--- config.mk ---
export PLATFORM = ihp-sg13g2
export DESIGN_NAME = mem_boot_loader_flat
export DESIGN_NICKNAME = d
export VERILOG_FILES = /design/src/rtl/mem_boot_loader_if.sv /design/src/rtl/mem_boot_loader.sv /design/src/flat_wrapper.sv
export SDC_FILE = /design/constraint.sdc
export NUM_CORES = 1
export LEC_CHECK = 0
export ABC_AREA = 0
export BUFFER_PORTS_ARGS = -buffer_cell sg13g2_buf_2
export CORE_UTILIZATION = 48
export CTS_CLUSTER_DIAMETER = 50
export DETAILED_ROUTE_END_ITERATION = 8
export HOLD_SLACK_MARGIN = 0.08
export PLACE_DENSITY = 0.86
export SLEW_MARGIN = 5
export SYNTH_ARGS = -nofsm -noshare
export SYNTH_HDL_FRONTEND = slang
export SYNTH_SLANG_ARGS = --single-unit
--- constraint.sdc ---
create_clock -name clk -period 2.9 [get_ports clk]
set_clock_uncertainty 0.2 [all_clocks]
set_input_delay 0.29 -clock clk [delete_from_list [all_inputs] [get_ports clk]]
set_output_delay 0.29 -clock clk [all_outputs]
set_load 0.005 [all_outputs]
--- src/rtl/mem_boot_loader_if.sv ---
// mem_boot_loader_if: host stream, BRAM write ports and CPU control of the boot loader
interface mem_boot_loader_if #(
  parameter int DATA_WIDTH = 32,
  parameter int ADDR_WIDTH = 12,
  parameter int CNT_WIDTH = 11
);
  logic start;
  logic [CNT_WIDTH-1:0] i_count;
  logic [CNT_WIDTH-1:0] d_count;
  logic s_valid;
  logic s_ready;
  logic [DATA_WIDTH-1:0] s_data;
  logic [ADDR_WIDTH-1:0] i_w_addr;
  logic [DATA_WIDTH-1:0] i_w_dat;
  logic i_w_enb;
  logic [DATA_WIDTH/8-1:0] i_w_byte_enb;
  logic [ADDR_WIDTH-1:0] d_w_addr;
  logic [DATA_WIDTH-1:0] d_w_dat;
  logic d_w_enb;
  logic [DATA_WIDTH/8-1:0] d_w_byte_enb;
  logic d_init_done;
  logic cpu_stall;
  logic busy;
  logic error;
  modport master (
    output start, i_count, d_count, s_valid, s_data,
    input s_ready, i_w_addr, i_w_dat, i_w_enb, i_w_byte_enb,
    input d_w_addr, d_w_dat, d_w_enb, d_w_byte_enb, d_init_done, cpu_stall, busy, error
  );
  modport slave (
    input start, i_count, d_count, s_valid, s_data,
    output s_ready, i_w_addr, i_w_dat, i_w_enb, i_w_byte_enb,
    output d_w_addr, d_w_dat, d_w_enb, d_w_byte_enb, d_init_done, cpu_stall, busy, error
  );
endinterface

--- src/rtl/mem_boot_loader.sv ---
// mem_boot_loader: streams data then instruction images into BRAM while stalling the CPU.
// Optional trailing checksum word: MEM_BOOT_LOADER_CHECKSUM_EN.
module mem_boot_loader #(
  parameter int DATA_WIDTH = 32,
  parameter int ADDR_WIDTH = 12,
  parameter int I_DEPTH = 1024,
  parameter int D_DEPTH = 1024,
  parameter int CNT_WIDTH = 11
) (
  input logic clk,
  input logic rst,
  mem_boot_loader_if.slave bus
);
  typedef enum logic [2:0] {IDLE, LOAD_D, LOAD_I, CHECK, FINISH, RUN, ERROR} state_t;
`ifdef MEM_BOOT_LOADER_CHECKSUM_EN
  localparam state_t LAST = CHECK;
  logic [DATA_WIDTH-1:0] sum;
`else
  localparam state_t LAST = FINISH;
`endif
  state_t state, state_nx;
  logic [CNT_WIDTH-1:0] i_cnt, d_cnt, idx, idx_nx;
  logic [ADDR_WIDTH-1:0] waddr;
  logic can_start, bad, fire, last;
  assign bus.s_ready = state inside {LOAD_D, LOAD_I, CHECK};
  assign bus.cpu_stall = state != RUN;
  assign bus.busy = state inside {LOAD_D, LOAD_I, CHECK, FINISH};
  assign bus.error = state == ERROR;
  always_comb begin
    can_start = bus.start & (state inside {IDLE, RUN, ERROR});
    bad = (bus.i_count > CNT_WIDTH'(I_DEPTH)) | (bus.d_count > CNT_WIDTH'(D_DEPTH));
    fire = bus.s_valid & bus.s_ready;
    idx_nx = idx + CNT_WIDTH'(1);
    last = idx_nx == (state == LOAD_D ? d_cnt : i_cnt);
    waddr = ADDR_WIDTH'({idx, 2'b00});
    state_nx = state;
    if (can_start)
      state_nx = bad ? ERROR : bus.d_count != '0 ? LOAD_D : bus.i_count != '0 ? LOAD_I : LAST;
    else if (state == FINISH)
      state_nx = RUN;
    else if (fire & last & state == LOAD_D)
      state_nx = i_cnt != '0 ? LOAD_I : LAST;
    else if (fire & last & state == LOAD_I)
      state_nx = LAST;
`ifdef MEM_BOOT_LOADER_CHECKSUM_EN
    else if (fire & state == CHECK)
      state_nx = bus.s_data == sum ? FINISH : ERROR;
`endif
  end
  always_ff @(posedge clk or posedge rst)
    if (rst) state <= IDLE;
    else state <= state_nx;
  always_ff @(posedge clk or posedge rst) begin
    if (rst) begin
      i_cnt <= '0;
      d_cnt <= '0;
      idx <= '0;
      bus.d_init_done <= 1'b0;
      bus.i_w_enb <= 1'b0;
      bus.i_w_byte_enb <= '0;
      bus.i_w_addr <= '0;
      bus.i_w_dat <= '0;
      bus.d_w_enb <= 1'b0;
      bus.d_w_byte_enb <= '0;
      bus.d_w_addr <= '0;
      bus.d_w_dat <= '0;
`ifdef MEM_BOOT_LOADER_CHECKSUM_EN
      sum <= '0;
`endif
    end else begin
      bus.i_w_enb <= 1'b0;
      bus.i_w_byte_enb <= '0;
      bus.d_w_enb <= 1'b0;
      bus.d_w_byte_enb <= '0;
      if (can_start) begin
        i_cnt <= bus.i_count;
        d_cnt <= bus.d_count;
        idx <= '0;
        bus.d_init_done <= ~bad & (bus.d_count == '0);
`ifdef MEM_BOOT_LOADER_CHECKSUM_EN
        sum <= '0;
`endif
      end else if (fire & state != CHECK) begin
        idx <= last ? '0 : idx_nx;
`ifdef MEM_BOOT_LOADER_CHECKSUM_EN
        sum <= sum + bus.s_data;
`endif
        if (state == LOAD_D) begin
          bus.d_w_enb <= 1'b1;
          bus.d_w_byte_enb <= '1;
          bus.d_w_addr <= waddr;
          bus.d_w_dat <= bus.s_data;
          bus.d_init_done <= last;
        end else begin
          bus.i_w_enb <= 1'b1;
          bus.i_w_byte_enb <= '1;
          bus.i_w_addr <= waddr;
          bus.i_w_dat <= bus.s_data;
        end
      end else if (state_nx == ERROR) begin
        bus.d_init_done <= 1'b0;
      end
    end
  end
endmodule

--- src/flat_wrapper.sv ---
// flat-port wrapper written by rule: the top's interface ports become plain ports
module mem_boot_loader_flat 
#(
  parameter int DATA_WIDTH = 32,
  parameter int ADDR_WIDTH = 12,
  parameter int I_DEPTH = 1024,
  parameter int D_DEPTH = 1024,
  parameter int CNT_WIDTH = 11
)
  (clk, rst, bus_start, bus_i_count, bus_d_count, bus_s_valid, bus_s_data, bus_s_ready, bus_i_w_addr, bus_i_w_dat, bus_i_w_enb, bus_i_w_byte_enb, bus_d_w_addr, bus_d_w_dat, bus_d_w_enb, bus_d_w_byte_enb, bus_d_init_done, bus_cpu_stall, bus_busy, bus_error);
  mem_boot_loader_if #(.DATA_WIDTH(DATA_WIDTH), .ADDR_WIDTH(ADDR_WIDTH), .CNT_WIDTH(CNT_WIDTH)) bus_i ();
  input logic clk;
  input logic rst;
  input wire logic [$bits(bus_i.start)-1:0] bus_start;
  input wire logic [$bits(bus_i.i_count)-1:0] bus_i_count;
  input wire logic [$bits(bus_i.d_count)-1:0] bus_d_count;
  input wire logic [$bits(bus_i.s_valid)-1:0] bus_s_valid;
  input wire logic [$bits(bus_i.s_data)-1:0] bus_s_data;
  output wire logic [$bits(bus_i.s_ready)-1:0] bus_s_ready;
  output wire logic [$bits(bus_i.i_w_addr)-1:0] bus_i_w_addr;
  output wire logic [$bits(bus_i.i_w_dat)-1:0] bus_i_w_dat;
  output wire logic [$bits(bus_i.i_w_enb)-1:0] bus_i_w_enb;
  output wire logic [$bits(bus_i.i_w_byte_enb)-1:0] bus_i_w_byte_enb;
  output wire logic [$bits(bus_i.d_w_addr)-1:0] bus_d_w_addr;
  output wire logic [$bits(bus_i.d_w_dat)-1:0] bus_d_w_dat;
  output wire logic [$bits(bus_i.d_w_enb)-1:0] bus_d_w_enb;
  output wire logic [$bits(bus_i.d_w_byte_enb)-1:0] bus_d_w_byte_enb;
  output wire logic [$bits(bus_i.d_init_done)-1:0] bus_d_init_done;
  output wire logic [$bits(bus_i.cpu_stall)-1:0] bus_cpu_stall;
  output wire logic [$bits(bus_i.busy)-1:0] bus_busy;
  output wire logic [$bits(bus_i.error)-1:0] bus_error;
  assign bus_i.start = bus_start;
  assign bus_i.i_count = bus_i_count;
  assign bus_i.d_count = bus_d_count;
  assign bus_i.s_valid = bus_s_valid;
  assign bus_i.s_data = bus_s_data;
  assign bus_s_ready = bus_i.s_ready;
  assign bus_i_w_addr = bus_i.i_w_addr;
  assign bus_i_w_dat = bus_i.i_w_dat;
  assign bus_i_w_enb = bus_i.i_w_enb;
  assign bus_i_w_byte_enb = bus_i.i_w_byte_enb;
  assign bus_d_w_addr = bus_i.d_w_addr;
  assign bus_d_w_dat = bus_i.d_w_dat;
  assign bus_d_w_enb = bus_i.d_w_enb;
  assign bus_d_w_byte_enb = bus_i.d_w_byte_enb;
  assign bus_d_init_done = bus_i.d_init_done;
  assign bus_cpu_stall = bus_i.cpu_stall;
  assign bus_busy = bus_i.busy;
  assign bus_error = bus_i.error;
  mem_boot_loader #(.DATA_WIDTH(DATA_WIDTH), .ADDR_WIDTH(ADDR_WIDTH), .I_DEPTH(I_DEPTH), .D_DEPTH(D_DEPTH), .CNT_WIDTH(CNT_WIDTH)) u_core (.clk(clk), .rst(rst), .bus(bus_i));
endmodule
--- ihp-sg13g2_excerpts/config.mk ---
# Excerpt of ihp-sg13g2/config.mk
# A value set with ?= is a default, which the design's own settings replace.
export DONT_USE_CELLS += \
sg13g2_lgcp_1 \
sg13g2_sighold \
sg13g2_slgcp_1 \
sg13g2_dfrbp_2
export IO_PLACER_V ?= Metal2
export IO_PLACER_H ?= Metal3
export CORE_MARGIN ?= 17.5
export PLACE_DENSITY ?= 0.65
export MIN_ROUTING_LAYER    ?= Metal2
export MAX_ROUTING_LAYER    ?= Metal5
--- ihp-sg13g2_excerpts/tech.lef ---
# Excerpt of ihp-sg13g2/lef/sg13g2_tech.lef
LAYER Metal1
  TYPE ROUTING ;
  DIRECTION HORIZONTAL ;
  PITCH 0.42 ;
  WIDTH 0.16 ;
END Metal1
LAYER Metal2
  TYPE ROUTING ;
  DIRECTION VERTICAL ;
  PITCH 0.48 ;
  WIDTH 0.20 ;
END Metal2
LAYER Metal3
  TYPE ROUTING ;
  DIRECTION HORIZONTAL ;
  PITCH 0.42 ;
  WIDTH 0.20 ;
END Metal3
LAYER Metal4
  TYPE ROUTING ;
  DIRECTION VERTICAL ;
  PITCH 0.48 ;
  WIDTH 0.20 ;
END Metal4
LAYER Metal5
  TYPE ROUTING ;
  DIRECTION HORIZONTAL ;
  PITCH 0.42 ;
  WIDTH 0.20 ;
END Metal5
# Excerpt of ihp-sg13g2/lef/sg13g2_stdcell.lef
SITE CoreSite
  CLASS CORE ;
  SIZE 0.48 BY 3.78 ;
END CoreSite
--- ihp-sg13g2_excerpts/setRC.tcl ---
# Excerpt of ihp-sg13g2/setRC.tcl
# Resistance in kohm and capacitance in pF, per um of wire. Final timing uses extracted values instead.
set_layer_rc -layer Metal2 -resistance 2.53519E-03 -capacitance 1.69121E-04
set_layer_rc -layer Metal3 -resistance 1.54329E-03 -capacitance 1.82832E-04
set_layer_rc -layer Metal4 -resistance 6.31424E-04 -capacitance 1.66454E-04
set_layer_rc -layer Metal5 -resistance 6.84051E-04 -capacitance 8.57431E-05
set_wire_rc -signal -resistance 2.07259E-03 -capacitance 1.73072E-04
set_wire_rc -clock -resistance 2.48603E-03 -capacitance 1.44812E-04
--- ihp-sg13g2_excerpts/cells.lib ---
/* An excerpt, not the whole library; the values are those that the flow read. It holds, for a
   selection of cell families, the type with the most total area after synthesis of run 1. Some
   cells of the worst setup path after layout of run 1 are included. Some of that path's arcs have
   their delay table, with only the index points near the path's slews and loads. Where several
   tables fit an arc's edges, the slowest sets its delay; tables that set no delay on this path are
   left out. The other tables are samples, cut to their first index points. Everything else is left
   out. */
/* ihp-sg13g2/lib/sg13g2_stdcell_typ_1p20V_25C.lib */
library (sg13g2_stdcell_typ_1p20V_25C) {
  delay_model : table_lookup;
  capacitive_load_unit (1,pf);
  leakage_power_unit : "1pW";
  time_unit : "1ns";
  voltage_unit : "1V";
  nom_temperature : 25;
  nom_voltage : 1.2;
  operating_conditions (sg13g2_stdcell_typ_1p20V_25C) {
    process : 1;
    temperature : 25;
    voltage : 1.2;
  }
  lu_table_template (TIMING_DELAY_7x7ds1) {
    variable_1 : input_net_transition;
    variable_2 : total_output_net_capacitance;
  }
  power_lut_template (passive_POWER_7x1ds1) {
    variable_1 : input_transition_time;
  }
  cell (sg13g2_a21o_1) {
    area : 12.7008;
    pin (X) {
      direction : "output";
      function : "((A1*A2)+B1)";
      max_capacitance : 0.3;
      timing () {
        related_pin : "B1";
        timing_sense : positive_unate;
        timing_type : combinational;
        when : "(A1 * !A2)";
        cell_rise (TIMING_DELAY_7x7ds1) {
          index_1 ("0.0966, 0.174, 0.3294");
          index_2 ("0.001, 0.0234, 0.039");
          values ( \
            "0.0869486, 0.154797, 0.198204", \
            "0.1082, 0.178382, 0.221807", \
            "0.137853, 0.21279, 0.256154" \
          );
        }
      }
    }
    pin (A1) {
      direction : "input";
      capacitance : 0.00271758;
    }
    pin (A2) {
      direction : "input";
      capacitance : 0.00280734;
    }
    pin (B1) {
      direction : "input";
      capacitance : 0.00263163;
    }
  }
  cell (sg13g2_buf_1) {
    area : 7.2576;
    cell_leakage_power : 110.317;
    pin (X) {
      direction : "output";
      function : "A";
      max_capacitance : 0.3;
    }
    pin (A) {
      direction : "input";
      capacitance : 0.00226339;
    }
  }
  cell (sg13g2_dfrbpq_1) {
    area : 48.9888;
    cell_leakage_power : 510.516;
    pin (Q) {
      direction : "output";
      function : "IQ";
      max_capacitance : 0.3;
      timing () {
        related_pin : "CLK";
        timing_sense : non_unate;
        timing_type : rising_edge;
        cell_fall (TIMING_DELAY_7x7ds1) {
          index_1 ("0.0186, 0.0966, 0.174");
          index_2 ("0.001, 0.0234");
          values ( \
            "0.154285, 0.209118", \
            "0.191894, 0.246853", \
            "0.217177, 0.272107" \
          );
        }
      }
    }
    pin (CLK) {
      direction : "input";
      capacitance : 0.00276968;
      internal_power () {
        rise_power (passive_POWER_7x1ds1) {
          index_1 ("0.0186, 0.0966, 0.174");
          values ( \
            "0.0110468, 0.0106605, 0.0106869" \
          );
        }
      }
    }
    pin (D) {
      direction : "input";
      capacitance : 0.00141962;
    }
    pin (RESET_B) {
      direction : "input";
      capacitance : 0.00508666;
    }
    ff (IQ,IQN) {
      clear : "RESET_B'";
      clocked_on : "CLK";
      next_state : "D";
    }
  }
  cell (sg13g2_dlygate4sd3_1) {
    area : 16.3296;
    pin (X) {
      direction : "output";
      function : "A";
      max_capacitance : 0.3;
      timing () {
        related_pin : "A";
        timing_sense : positive_unate;
        timing_type : combinational;
        cell_rise (TIMING_DELAY_7x7ds1) {
          index_1 ("0.0186, 0.0966");
          index_2 ("0.001, 0.0234, 0.039");
          values ( \
            "0.345051, 0.422955, 0.467798", \
            "0.385669, 0.463611, 0.508373" \
          );
        }
      }
    }
    pin (A) {
      direction : "input";
      capacitance : 0.00150175;
    }
  }
  cell (sg13g2_mux2_1) {
    area : 18.144;
    cell_leakage_power : 246.339;
    pin (X) {
      direction : "output";
      function : "(!S*A0)+(S*A1)";
      max_capacitance : 0.3;
    }
    pin (A0) {
      direction : "input";
      capacitance : 0.00278055;
    }
    pin (A1) {
      direction : "input";
      capacitance : 0.00288461;
    }
    pin (S) {
      direction : "input";
      capacitance : 0.00505031;
    }
  }
  cell (sg13g2_nand2_1) {
    area : 7.2576;
    cell_leakage_power : 81.2456;
    pin (Y) {
      direction : "output";
      function : "!(A*B)";
      max_capacitance : 0.3;
    }
    pin (A) {
      direction : "input";
      capacitance : 0.00288593;
    }
    pin (B) {
      direction : "input";
      capacitance : 0.00297812;
    }
  }
  cell (sg13g2_nand3_1) {
    area : 9.072;
    pin (Y) {
      direction : "output";
      function : "!(A*B*C)";
      max_capacitance : 0.3;
      timing () {
        related_pin : "A";
        timing_sense : negative_unate;
        timing_type : combinational;
        cell_fall (TIMING_DELAY_7x7ds1) {
          index_1 ("0.0966, 0.174");
          index_2 ("0.001, 0.0234, 0.039");
          values ( \
            "0.0694206, 0.217081, 0.310674", \
            "0.0856332, 0.252329, 0.347774" \
          );
        }
      }
    }
    pin (A) {
      direction : "input";
      capacitance : 0.00287977;
    }
    pin (B) {
      direction : "input";
      capacitance : 0.00300949;
    }
    pin (C) {
      direction : "input";
      capacitance : 0.00297917;
    }
  }
  cell (sg13g2_nand4_1) {
    area : 10.8864;
    pin (Y) {
      direction : "output";
      function : "!(A*B*C*D)";
      max_capacitance : 0.3;
      timing () {
        related_pin : "C";
        timing_sense : negative_unate;
        timing_type : combinational;
        cell_fall (TIMING_DELAY_7x7ds1) {
          index_1 ("0.0186, 0.0966");
          index_2 ("0.001, 0.0234");
          values ( \
            "0.0791897, 0.257114", \
            "0.10484, 0.287102" \
          );
        }
      }
    }
    pin (A) {
      direction : "input";
      capacitance : 0.00287103;
    }
    pin (B) {
      direction : "input";
      capacitance : 0.00301034;
    }
    pin (C) {
      direction : "input";
      capacitance : 0.00302907;
    }
    pin (D) {
      direction : "input";
      capacitance : 0.00299934;
    }
  }
  cell (sg13g2_nor2_2) {
    area : 10.8864;
    pin (Y) {
      direction : "output";
      function : "!(A+B)";
      max_capacitance : 0.3;
      timing () {
        related_pin : "B";
        timing_sense : negative_unate;
        timing_type : combinational;
        cell_rise (TIMING_DELAY_7x7ds1) {
          index_1 ("0.0186, 0.0966");
          index_2 ("0.001, 0.0234, 0.039");
          values ( \
            "0.0310609, 0.0993172, 0.144975", \
            "0.0515849, 0.133242, 0.179925" \
          );
        }
      }
    }
    pin (A) {
      direction : "input";
      capacitance : 0.00580332;
    }
    pin (B) {
      direction : "input";
      capacitance : 0.00560432;
    }
  }
  cell (sg13g2_nor3_1) {
    area : 9.072;
    pin (Y) {
      direction : "output";
      function : "!(A+B+C)";
      max_capacitance : 0.3;
      timing () {
        related_pin : "B";
        timing_sense : negative_unate;
        timing_type : combinational;
        cell_rise (TIMING_DELAY_7x7ds1) {
          index_1 ("0.0966, 0.174, 0.3294");
          index_2 ("0.001, 0.0234");
          values ( \
            "0.0964829, 0.298894", \
            "0.112423, 0.325133", \
            "0.133441, 0.375226" \
          );
        }
      }
    }
    pin (A) {
      direction : "input";
      capacitance : 0.00301098;
    }
    pin (B) {
      direction : "input";
      capacitance : 0.00302226;
    }
    pin (C) {
      direction : "input";
      capacitance : 0.00289876;
    }
  }
  cell (sg13g2_o21ai_1) {
    area : 9.072;
    cell_leakage_power : 126.64;
    pin (Y) {
      direction : "output";
      function : "!((A1+A2)*B1)";
      max_capacitance : 0.3;
    }
    pin (A1) {
      direction : "input";
      capacitance : 0.00337155;
    }
    pin (A2) {
      direction : "input";
      capacitance : 0.0033406;
    }
    pin (B1) {
      direction : "input";
      capacitance : 0.00320963;
    }
  }
}
== The excerpt's cells in the synthesized netlist of run 1 ==
{| class="wikitable"
|+ Instances and area
! cell type !! count !! area of all instances (µm²)
|-
| dfrbpq_1 || 123 || 6025.6
|-
| mux2_1 || 94 || 1705.5
|-
| o21ai_1 || 29 || 263.1
|-
| nand2_1 || 30 || 217.7
|-
| nand3_1 || 23 || 208.7
|-
| buf_1 || 27 || 196.0
|-
| nand4_1 || 12 || 130.6
|-
| nor2_2 || 10 || 108.9
|-
| a21o_1 || 6 || 76.2
|-
| nor3_1 || 3 || 27.2
|-
| other types (28) || 137 || 1567.5
|-
| total || 494 || 10527.0
|}

== Cell delays on the worst setup path of the routed design of run 1 ==
With extracted wires. A load is pins plus wire; the timer also models wire resistance, so a delay can differ from the table's value at that load.

* Kind: register to register
* Clock arrival at the launching flip-flop: 0.3608 ns

{| class="wikitable"
|+ Arcs
! cell type !! arc !! edges !! input wire delay (ns) !! input slew (ns) !! output load (pF) !! arc delay (ns) !! output arrival (ns)
|-
| dfrbpq_1 || CLK -> Q || rise -> fall || 0.0000 || 0.0244 || 0.0206 || 0.2049 || 0.5657
|-
| nor2_2 || B -> Y || fall -> rise || 0.0004 || 0.0711 || 0.0206 || 0.1123 || 0.6785
|-
| buf_1 || A -> X || rise -> rise || 0.0003 || 0.1058 || 0.0307 || 0.1721 || 0.8508
|-
| buf_1 || A -> X || rise -> rise || 0.0002 || 0.1313 || 0.0387 || 0.2013 || 1.0523
|-
| nand3_1 || C -> Y || rise -> fall || 0.0004 || 0.1629 || 0.0106 || 0.1611 || 1.2138
|-
| nand3_1 || B -> Y || fall -> rise || 0.0001 || 0.1167 || 0.0066 || 0.0821 || 1.2961
|-
| nand4_1 || C -> Y || rise -> fall || 0.0001 || 0.0601 || 0.0102 || 0.1671 || 1.4633
|-
| nor4_2 || B -> Y || fall -> rise || 0.0001 || 0.1508 || 0.0110 || 0.2043 || 1.6677
|-
| nand3_1 || A -> Y || rise -> fall || 0.0001 || 0.1550 || 0.0239 || 0.2464 || 1.9142
|-
| nor3_1 || B -> Y || fall -> rise || 0.0002 || 0.2221 || 0.0042 || 0.1504 || 2.0648
|-
| a21o_1 || B1 -> X || rise -> rise || 0.0000 || 0.1121 || 0.0040 || 0.1002 || 2.1651
|-
| dlygate4sd3_1 || A -> X || rise -> rise || 0.0000 || 0.0328 || 0.0031 || 0.3598 || 2.5249
|}

* Arrival: 2.5250 ns
* Required time: 2.9438 ns
* Path slack: 0.4189 ns

==> results by group, run 1 <==
Synthesis
  – Yosys reg bits: approximately 120
  – Cells after Synth: just under 500
  – Post-synthesis cell area: roughly 11000 µm²
  – Yosys Warn Count: 1
  – Register area share after synthesis: a little under three fifths
  – Post-synth cell types: 38
  – Avg Cell Area, Syn: between 20 and 25 µm²

Setup path
  – Setup crit end: u_core.state[2]
  – CP startpoint kind: register
  – Most frequent cell on the critical path: nand3_1
  – R2r startpoint: u_core.state[2]
  – Critical Path Start: u_core.state[2]
  – Cells along the critical path: nor2_2, buf_1, buf_1, nand3_1, nand3_1, nand4_1, nor4_2, nand3_1, nor3_1, a21o_1, dlygate4sd3_1
  – Critical path's top delay family: simple AND/OR/NAND/NOR gates
  – WP depth: 11
  – CP max-delay cell: dlygate4sd3_1
  – Reg2reg end: u_core.state[2]
  – Critical Setup Path Class: register to register
  – Reg2reg setup slack: about 0.42 ns
  – Worst R2R Path Depth: 11
  – Critical path buffer and inverter count: 3
  – Max FO, Critical Path: 8
  – Delay of the slowest critical-path stage: roughly 0.36 ns
  – Critical Path AT: about 2.5 ns
  – Worst Path Required: between 2 and 3 ns
  – CP Capture Type: register

Global routing
  – Vias in the first global route: between 5000 and 6000
  – First-pass GRT wire length: 39840 µm
  – Antenna violations before repair: 0
  – Largest net degree at the start of global routing: 17
  – Total track usage: about a tenth
  – Grt ovf: 0

Pwr
  – Leak: around 580 nW
  – Pwr per Cell Area: 529.3 nW/µm²
  – Worst IR drop on VDD: a little under 5 mV

STA
  – Max-fanout violation count: 1
  – Final Hold Fails: 0
  – Worst slew margin: around 85%
  – Slew @ Worst Pin: ~0.38 ns
  – Final count of negative-setup-slack endpoints: 0
  – Slew Viols, Final: 0
  – Final period utilization: between 80% and 90%
  – Hold Slack: between 0.08 and 0.09 ns
  – Fmax: ~400 MHz
  – Post-route minimum period: ~2.5 ns
  – Setup_tns: 0 ns
  – RSZ-0062 raised after global routing: false

Place
  – Placed Area: around 12000 µm²
  – Gpl congestion: roughly 0.51
  – DP HPWL: ~18000 µm
  – Buffers on Ports: approximately 160

Cells and area
  – Share of layout cells above drive strength 1: 28.81%
  – Most frequent cells in the layout: buf_2 (156), dfrbpq_1 (123), mux2_1 (94)
  – Commonest non-fill, non-tap cell in the layout: buf_2
  – Core Util, Final: between 60% and 70%
  – # diodes: 0
  – Area growth syn-to-layout: 35.75%
  – Fin area: approximately 14000 µm²
  – # nets final: about 830

Die
  – Tapcell count: 0
  – Core box area: around 21000 µm²
  – Initial Util: between 40% and 50%
  – Num rows: 38
  – Ports: approximately 160
  – Die ar.: about 34000 µm²
  – Die height: 183.1 µm
  – Die W: about 180 µm

Detailed routing
  – Vias: between 4000 and 5000
  – DRT Pass-1 Iters: 5
  – Antenna-violating nets left: 0
  – Post-Route WL: roughly 26000 µm
  – Iter 0 DRT Violations: 406
  – Via density: ~6.4
  – Avg WL per Cell: about 34 µm
  – DRC: 0

Run
  – Max Cap Violations: 0

Clock network
  – CTS buffer count: 49
  – CTS Sinks: 123
  – Clk buf depth: 3
  – Clock transition at path regs: roughly 0.02 ns
  – H-tree Lvls: 5
  – Clock Tree Root: buf_8
  – Clock Latency Late Sink: around 0.36 ns
  – CTS tree: done

Hold path
  – HP Class: register to register
  – Hold_sp: u_core.bus.i_w_addr[2]

Run status
  – Failing checks: max-fanout violations
  – Status: finished, violations left
metrics by stage:
stage,instances,power [mW],setup slack [ns]
after floorplan,497,4.449,0.09660
after detailed placement,664,5.115,0.6067
after CTS,774,7.496,0.4474
after global placement,664,5.041,0.7527
final,774,7.563,0.4189
after global routing,774,7.839,0.2407
worst min path at each step:
stage | to | slack [ns] | cells past startpoint
after floorplan | u_core.bus.i_w_addr[10] | 0.07 | 2
after global placement | u_core.bus.i_w_addr[2] | 0.08 | 2
after detailed placement | u_core.bus.i_w_addr[3] | 0.08 | 2
after CTS | u_core.bus.i_w_addr[3] | 0.08 | 2
after global routing | u_core.idx[3] | 0.09 | 2
final | u_core.bus.i_w_addr[2] | 0.08 | 2
cell type report:
type / instances / area [µm²]
clock buffer: 49 / 1504
clock inverter: 5 / 27.22
fill: 852 / 6877
inverter: 22 / 128.8
multi-input combinational: 306 / 3861
sequential: 123 / 6026
tie: 4 / 29.03
timing repair buffer: 265 / 2714
worst reg2reg max path, stage delays in order, from the launching register on:
cell	delay [ns]
dfrbpq_1	0.20
nor2_2	0.11
buf_1	0.17
buf_1	0.20
nand3_1	0.16
nand3_1	0.08
nand4_1	0.17
nor4_2	0.20
nand3_1	0.25
nor3_1	0.15
a21o_1	0.10
dlygate4sd3_1	0.36
cells in the mapped netlist:
| cell | n | share of area (%) |
|---|---|---|
| mux2_2 | 1 | 0.19 |
| tielo | 1 | 0.069 |
| inv_4 | 1 | 0.10 |
| nor3_1 | 3 | 0.26 |
| mux2_1 | 94 | 16 |
| or4_1 | 4 | 0.55 |
| nor4_2 | 1 | 0.21 |
| buf_1 | 27 | 1.9 |
| nand2_2 | 1 | 0.10 |
| nand2b_1 | 7 | 0.60 |
| a221oi_1 | 5 | 0.69 |
| xor2_1 | 3 | 0.41 |
| nor2_1 | 16 | 1.1 |
| xnor2_1 | 13 | 1.8 |
| o21ai_1 | 29 | 2.5 |
| nor2_2 | 10 | 1.0 |
| nor4_1 | 9 | 0.93 |
| and4_1 | 3 | 0.41 |
| buf_8 | 5 | 1.1 |
| a22oi_1 | 5 | 0.52 |
| a21oi_1 | 10 | 0.86 |
| dfrbpq_1 | 123 | 57 |
| inv_2 | 2 | 0.14 |
| buf_2 | 3 | 0.26 |
| nand4_1 | 12 | 1.2 |
| buf_4 | 5 | 0.69 |
| a21o_1 | 6 | 0.72 |
| nor2b_1 | 2 | 0.17 |
| and2_1 | 5 | 0.43 |
| or2_2 | 1 | 0.10 |
| and3_1 | 7 | 0.84 |
| nand3b_1 | 3 | 0.36 |
| nand3_1 | 23 | 2.0 |
| nand2_1 | 30 | 2.1 |
| or3_1 | 2 | 0.24 |
| inv_1 | 19 | 0.98 |
| or3_2 | 1 | 0.14 |
| buf_16 | 2 | 0.86 |
kinds of logic (layout without fill, tap and decap cells):
| kind of cell | count (synthesis) | after routing | synth area share [%] |
|---|---|---|---|
| compound gates | 55 | 55 | 5.290 |
| xor+xnor | 16 | 16 | 2.206 |
| other cells | 1 | 4 | 0.06894 |
| mux | 95 | 95 | 16.39 |
| flops | 123 | 123 | 57.24 |
| buf+inv | 64 | 341 | 6.015 |
| simple gates | 140 | 140 | 12.79 |
sequential cells by signal, summed over array words and instances (netlist names):
register	cells
u_core.bus.d_w_byte_enb	1
u_core.bus.d_w_dat	32
u_core.i_cnt	11
u_core.d_cnt	11
u_core.bus.i_w_dat	32
u_core.bus.i_w_addr	10
u_core.bus.i_w_byte_enb	1
u_core.bus.d_init_done	1
u_core.idx	11
u_core.bus.d_w_addr	10
u_core.state	3
layer usage:
metal   global-route usage [%]  share of wire [%]  vias up  wire length (µm)
Metal1                       -                  -     2382                 -
Metal2                   28.22                 53     2357             14130
Metal3                   15.23                 42      229             11070
Metal4                  0.4687                4.7        0              1246
Metal5                       0                  0        -                 0
timing repair:
| item | 4_1_cts | 5_1_grt |
|---|---|---|
| hold endpoints to repair | 91 | 0 |
| setup buffers | 0 | 0 |
| resized for setup | 0 | 0 |
| hold buffers | 56 | 0 |
report_power, final:
group	total, mW	internal, mW	switching [mW]
sequential	3.60	3.26	0.336
clock	2.32	1.64	0.678
combinational	1.65	0.899	0.750
Note: power is estimated with default switching activity, not from simulation.
==> run 2, diff against run 1 <==
CORE_UTILIZATION = 54   (was 48)
PLACE_DENSITY = 0.91   (was 0.86)
RECOVER_POWER = 50   (was default)
clock period = 2.6 ns   (was 2.9 ns; I/O delays follow)
==> run 2 against run 1 <==
Effect of this change:
- the run still ends with max-fanout violations unresolved
- first-iteration DRC count is 16% higher
- clock power is 12% higher
- maximum frequency is 4.5% higher
- non-clock buffer count is 1 higher
- cell count is 0.13% higher
- global-route usage is 1.8 points higher
- register-to-register slack worse by 0.19 ns
- critical path type unchanged
- critical endpoint is now u_core.idx[7]
- largest power group unchanged
- highest routed layer is now Metal5
==> results by group, run 2 (same netlist as run 1, synthesis figures left out) <==
Run status
  – Status: finished, violations left (unchanged)
  – Failing checks: max-fanout violations (unchanged)

STA
  – RSZ-0062 raised after global routing: false (unchanged)
  – Final period utilization: 91.29% (was 85.56%)
  – Final count of negative-setup-slack endpoints: 0 (unchanged)
  – Post-route minimum period: 2.373 ns (was 2.481 ns)
  – Slew Viols, Final: 0 (unchanged)
  – Worst slew margin: 87.35% (was 84.93%)
  – Slew @ Worst Pin: 0.3172 ns (was 0.3778 ns)
  – Hold Slack: 0.08036 ns (was 0.08457 ns)
  – Final Hold Fails: 0 (unchanged)
  – Max-fanout violation count: 1 (unchanged)
  – Fmax: 421.3 MHz (was 403.0 MHz)
  – Setup WS post-layout: 0.2265 ns (was 0.4189 ns)
  – Setup_tns: 0 ns (unchanged)

Die
  – Num rows: 36 (was 38)
  – Tapcell count: 0 (unchanged)
  – Initial Util: 55.57% (was 49.73%)
  – Die height: 174.6 µm (was 183.1 µm)
  – Ports: 161 (unchanged)
  – Die ar.: 30490 µm² (was 33520 µm²)
  – Core box area: 18940 µm² (was 21170 µm²)
  – Die W: 174.6 µm (was 183.1 µm)

Pwr
  – Switching power total: 2.054 mW (was 1.765 mW)
  – Leak: 440.1 nW (was 580.8 nW)
  – Reg power frac: 47.8% (was 47.6%)
  – Clock share of power: 31.0% (was 30.6%)
  – Int Pwr: 6.350 mW (was 5.798 mW)
  – Worst IR drop on VDD: 9.304 mV (was 4.868 mV)
  – Pwr per Cell Area: 594.6 nW/µm² (was 529.3 nW/µm²)
  – Switching Fraction: 24.44% (was 23.33%)
  – Comb pwr share: 21.2% (was 21.8%)
  – Final Power: 8.404 mW (was 7.563 mW)

Clock network
  – H-tree Lvls: 5 (unchanged)
  – Clk buf depth: 3 (unchanged)
  – Postcts setup bufs: 0 (unchanged)
  – CTS Hold Buffers Added: 57 (was 56)
  – CTS buffer count: 49 (unchanged)
  – Clock transition at path regs: 0.03 ns (was 0.02 ns)
  – Clock Tree Root: buf_8 (unchanged)
  – Clock Latency Late Sink: 0.37 ns (was 0.36 ns)
  – CTS tree: done (unchanged)
  – CTS Sinks: 123 (unchanged)
  – CTS resizes: 0 (unchanged)

Hold path
  – HP Class: register to register (unchanged)

Detailed routing
  – Post-Route WL: 28380 µm (was 26440 µm)
  – Antenna-violating nets left: 0 (unchanged)
  – Vias: 5192 (was 4968)
  – Iter 0 DRT Violations: 470 (was 406)
  – Via density: 6.699 (was 6.419)
  – DRC: 0 (unchanged)
  – Avg WL per Cell: 36.61 µm (was 34.17 µm)
  – DRT Pass-1 Iters: 5 (unchanged)

Setup path
  – Delay of the slowest critical-path stage: 0.27 ns (was 0.36 ns)
  – Critical Setup Path Class: register to register (unchanged)
  – CP startpoint kind: register (unchanged)
  – CP max-delay cell: nand3_1 (was dlygate4sd3_1)
  – Max FO, Critical Path: 8 (unchanged)
  – CP Capture Type: register (unchanged)
  – Worst Path Required: 2.64 ns (was 2.94 ns)
  – Critical Path AT: 2.42 ns (was 2.52 ns)
  – Cells along the critical path: or2_2, buf_1, o21ai_1, a21o_1, nand4_1, nor4_2, nand3_1, o21ai_1, buf_1, nor2_2 (was nor2_2, buf_1, buf_1, nand3_1, nand3_1, nand4_1, nor4_2, nand3_1, nor3_1, a21o_1, dlygate4sd3_1)

Cells and area
  – Share of layout cells above drive strength 1: 16.52% (was 28.81%)
  – Non-filler instance count after layout: 775 (was 774)
  – # diodes: 0 (unchanged)
  – Most frequent cells in the layout: buf_1 (148), dfrbpq_1 (123), mux2_1 (94) (was buf_2 (156), dfrbpq_1 (123), mux2_1 (94))
  – Biggest regs: u_core.bus.d_w_dat (32), u_core.bus.i_w_dat (32) (unchanged)
  – Fin area: 14130 µm² (was 14290 µm²)
  – # nets final: 830 (was 829)
  – Core Util, Final: 74.62% (was 67.51%)
  – Fill cell count: 725 (was 852)
  – Area growth syn-to-layout: 34.26% (was 35.75%)
  – Commonest non-fill, non-tap cell in the layout: buf_1 (was buf_2)

Global routing
  – Largest net degree at the start of global routing: 17 (unchanged)
  – Vias in the first global route: 5152 (was 5155)
  – Antenna violations before repair: 0 (unchanged)
  – Grt ovf: 0 (unchanged)
  – First-pass GRT wire length: 41810 µm (was 39840 µm)
  – Total track usage: 12.35% (was 10.60%)

Place
  – Placed insts: 664 (unchanged)
  – Buffers on Ports: 156 (unchanged)
  – Gpl congestion: 0.5616 (was 0.5072)
  – Placement Setup Slack: 0.3254 ns (was 0.6067 ns)
  – DP HPWL: 17650 µm (was 17990 µm)
  – Placed Area: 11850 µm² (was 11840 µm²)

Run
  – Max Cap Violations: 0 (unchanged)
-- run 2: cell count changes in the layout (fill, tap and decap cells not counted) --
cell           previous run  this run
buf_1                    53       148
dlygate4sd3_1            56        57
buf_2                   156        61
-- run 2: path summary, 6_finish.rpt --
| check | slack (ns) | end | from | cells past startpoint |
|---|---|---|---|---|
| min in group asynchronous | 0.45 | u_core.bus.i_w_dat[11] | rst | 3 |
| worst max-delay path | 0.23 | u_core.idx[7] | u_core.state[2] | 10 |
| max in group asynchronous | 0.92 | u_core.i_cnt[3] | rst | 6 |
| worst min register to register | 0.08 | u_core.bus.i_w_addr[7] | u_core.bus.i_w_addr[7] | 2 |
| worst max register to register | 0.23 | u_core.idx[7] | u_core.state[2] | 10 |
| worst min-delay path | 0.08 | u_core.bus.i_w_addr[7] | u_core.bus.i_w_addr[7] | 2 |
-- run 2: routing by layer --
metal	global-route usage, %	up-vias	wire length (µm)
Metal5	0	-	30
Metal4	1.780	2	2145
Metal3	16.78	324	11240
Metal2	33.00	2484	14960
Metal1	-	2382	-
-- run 2: final cells by class --
| cell class | count | area, µm² | area share [%] |
|---|---|---|---|
| tie cells | 4 | 29.03 | 0.2054 |
| inverters | 22 | 128.8 | 0.9114 |
| flip-flops and latches | 123 | 6026 | 42.63 |
| clock buffers | 49 | 1504 | 10.64 |
| multi-input cells | 306 | 3861 | 27.32 |
| clock inverters | 5 | 27.22 | 0.1926 |
| repair buffers | 266 | 2558 | 18.10 |
-- run 2: worst max-delay path: cells and delay by family, from the launching register on --
| kind | cells | cell delay [ns] |
|---|---|---|
| AOI/OAI and AO/OA | 3 | 0.52 |
| buffers and inverters | 2 | 0.40 |
| DFF | 1 | 0.24 |
| and+or+nand+nor | 5 | 0.92 |
-- run 2: power groups by stage --
stage          Clock (mW)  Sequential, mW  Combinational [mW]
6_report             2.61            4.02                1.78
3_5_place_dp            0            3.99                1.71
4_1_cts              2.57            3.99                1.82
2_1_floorplan           0            3.88                1.07
5_1_grt              2.70            4.07                1.91
3_3_place_gp            0            3.95                1.66
==> run 3, diff against run 2 <==
RECOVER_POWER = 100   (was 50)
==> run 3 against run 2 <==
Effect of this change:
- critical endpoint unchanged
- clock power about the same
- global-route usage unchanged
- largest cell class unchanged
- critical path type unchanged
- combinational power about the same
- flip-flop and latch count unchanged
- worst hold slack about the same
- non-clock buffer count unchanged
- sequential power about the same
- register-to-register slack improved by 0.02 ns
- setup slack improved by 0.025 ns
- the run still ends with max-fanout violations unresolved
==> results by group, run 3 (same netlist as run 1, synthesis figures left out) <==
Place
  – Placement Setup Slack: 0.3254 ns (unchanged)
  – Buffers on Ports: 156 (unchanged)
  – Placed insts: 664 (unchanged)
  – DP HPWL: 17650 µm (unchanged)
  – Gpl congestion: 0.5616 (unchanged)

Detailed routing
  – DRC: 0 (unchanged)
  – Antenna-violating nets left: 0 (unchanged)
  – Via density: 6.750 (was 6.699)
  – Post-Route WL: 28350 µm (was 28380 µm)
  – DRT Pass-1 Iters: 5 (unchanged)
  – Avg WL per Cell: 36.58 µm (was 36.61 µm)
  – Iter 0 DRT Violations: 459 (was 470)
  – Vias: 5231 (was 5192)

Clock network
  – CTS buffer count: 49 (unchanged)
  – CTS resizes: 0 (unchanged)
  – CTS Sinks: 123 (unchanged)
  – Clock transition at path regs: 0.03 ns (about the same)
  – Clk buf depth: 3 (unchanged)
  – H-tree Lvls: 5 (unchanged)
  – Clock Latency Late Sink: 0.37 ns (about the same)
  – Clock Tree Root: buf_8 (unchanged)
  – CTS Hold Buffers Added: 57 (unchanged)
  – CTS tree: done (unchanged)
  – Postcts setup bufs: 0 (unchanged)

STA
  – Post-route minimum period: 2.349 ns (was 2.373 ns)
  – Final period utilization: 90.34% (was 91.29%)
  – Setup WS post-layout: 0.2511 ns (was 0.2265 ns)
  – RSZ-0062 raised after global routing: false (unchanged)
  – Worst slew margin: 87.69% (was 87.35%)
  – Slew Viols, Final: 0 (unchanged)
  – Setup_tns: 0 ns (unchanged)
  – Final Hold Fails: 0 (unchanged)
  – Fmax: 425.7 MHz (was 421.3 MHz)
  – Final count of negative-setup-slack endpoints: 0 (unchanged)
  – Max-fanout violation count: 1 (unchanged)
  – Slew @ Worst Pin: 0.3086 ns (was 0.3172 ns)

Cells and area
  – Fill cell count: 734 (was 725)
  – # diodes: 0 (unchanged)
  – Commonest non-fill, non-tap cell in the layout: buf_1 (unchanged)
  – Non-filler instance count after layout: 775 (unchanged)
  – Share of layout cells above drive strength 1: 14.84% (was 16.52%)
  – Most frequent cells in the layout: buf_1 (153), dfrbpq_1 (123), mux2_1 (94) (was buf_1 (148), dfrbpq_1 (123), mux2_1 (94))
  – Area growth syn-to-layout: 33.89% (was 34.26%)
  – Biggest regs: u_core.bus.d_w_dat (32), u_core.bus.i_w_dat (32) (unchanged)
  – # nets final: 830 (unchanged)

Setup path
  – Critical Path Start: u_core.state[0] (was u_core.state[2])
  – Setup crit end: u_core.idx[7] (unchanged)
  – CP max-delay cell: nand3_1 (unchanged)
  – Cells along the critical path: buf_1, buf_1, buf_1, nand3_1, nand3_1, nand4_1, nor4_2, nand3_1, o21ai_1, buf_1, nor2_1 (was or2_2, buf_1, o21ai_1, a21o_1, nand4_1, nor4_2, nand3_1, o21ai_1, buf_1, nor2_2)
  – Worst R2R Path Depth: 11 (was 10)
  – CP startpoint kind: register (unchanged)
  – R2r startpoint: u_core.state[0] (was u_core.state[2])
  – Worst Path Required: 2.64 ns (about the same)
  – CP Capture Type: register (unchanged)
  – Reg2reg end: u_core.idx[7] (unchanged)
  – Delay of the slowest critical-path stage: 0.27 ns (about the same)
  – Reg2reg setup slack: 0.25 ns (was 0.23 ns)
  – Most frequent cell on the critical path: buf_1
  – Max FO, Critical Path: 8 (unchanged)
  – Critical Path AT: 2.39 ns (was 2.42 ns)
  – Critical Setup Path Class: register to register (unchanged)

Die
  – Die W: 174.6 µm (unchanged)
  – Num rows: 36 (unchanged)
  – Initial Util: 55.57% (unchanged)
  – Die height: 174.6 µm (unchanged)
  – Core box area: 18940 µm² (unchanged)
  – Ports: 161 (unchanged)
  – Die ar.: 30490 µm² (unchanged)
  – Tapcell count: 0 (unchanged)

Global routing
  – Antenna violations before repair: 0 (unchanged)
  – Total track usage: 12.35% (unchanged)
  – Grt ovf: 0 (unchanged)
  – Largest net degree at the start of global routing: 17 (unchanged)
  – Vias in the first global route: 5152 (unchanged)
  – First-pass GRT wire length: 41810 µm (unchanged)

Hold path
  – HP Class: register to register (unchanged)

Run status
  – Failing checks: max-fanout violations (unchanged)
  – Status: finished, violations left (unchanged)

Pwr
  – Final Power: 8.388 mW (was 8.404 mW)
  – Worst IR drop on VDD: 9.280 mV (was 9.304 mV)
  – Leak: 440.0 nW (was 440.1 nW)
  – Pwr per Cell Area: 595.1 nW/µm² (was 594.6 nW/µm²)

Run
  – Max Cap Violations: 0 (unchanged)
==> run 3: cell types whose count changed in the layout (fill, tap and decap cells not counted) <==
cell     previous run  this run
buf_1             148       153
nand2_1            30        31
nand2_2             1         0
nor2_1             16        22
buf_2              61        56
inv_4               1         0
nor2_2             10         4
inv_1              24        25
==> run 3: layout make-up <==
type / instances / area [µm²] / area share, %
repair buffers: 266 / 2549 / 18.09
multi-input cells: 306 / 3836 / 27.21
clock buffers: 49 / 1504 / 10.67
inverters: 22 / 123.4 / 0.8754
flip-flops and latches: 123 / 6026 / 42.75
tie cells: 4 / 29.03 / 0.2060
clock inverters: 5 / 27.22 / 0.1931
==> run 3: worst max-delay path: cells and delay by family, from the launching register on <==
kind / cells / cell delay (ns)
flip-flops: 1 / 0.19
AO/OA/AOI/OAI: 1 / 0.15
buffers and inverters: 4 / 0.72
AND/OR/NAND/NOR: 6 / 0.98
==> run 3: layer usage <==
metal | GRT usage (%) | up-vias | wire length (µm) | share of wire, %
Metal1 | - | 2385 | - | -
Metal2 | 33.00 | 2508 | 14770 | 52
Metal3 | 16.78 | 334 | 11190 | 39
Metal4 | 1.780 | 4 | 2344 | 8.3
Metal5 | 0 | - | 40 | 0.14
==> run 3: through the flow <==
step                      hold slack (ns)  util [%]  area, µm²
after detailed placement          0.07749     62.56      11850
after global routing               0.1042     74.41      14090
final                             0.08036     74.41      14090
after global placement            0.07596     62.56      11850
after CTS                         0.08361     75.56      14310
after floorplan                   0.07017         -      10550
==> run 3: power by group <==
group | total, mW | switching, mW | internal, mW
Clock | 2.61 | 0.779 | 1.83
Sequential | 4.02 | 0.380 | 3.64
Combinational | 1.76 | 0.887 | 0.878
Total | 8.39 | 2.05 | 6.34
==> run 3: worst min path at each step <==
stage | start | end | slack (ns) | depth (start not counted)
4_1_cts | u_core.bus.i_w_addr[7] | u_core.bus.i_w_addr[7] | 0.08 | 2
6_report | u_core.bus.i_w_addr[7] | u_core.bus.i_w_addr[7] | 0.08 | 2
5_1_grt | u_core.bus.i_w_addr[7] | u_core.bus.i_w_addr[7] | 0.10 | 2
3_3_place_gp | u_core.bus.i_w_addr[2] | u_core.bus.i_w_addr[2] | 0.08 | 2
2_1_floorplan | u_core.bus.i_w_addr[10] | u_core.bus.i_w_addr[10] | 0.07 | 2
3_5_place_dp | u_core.bus.i_w_addr[7] | u_core.bus.i_w_addr[7] | 0.08 | 2
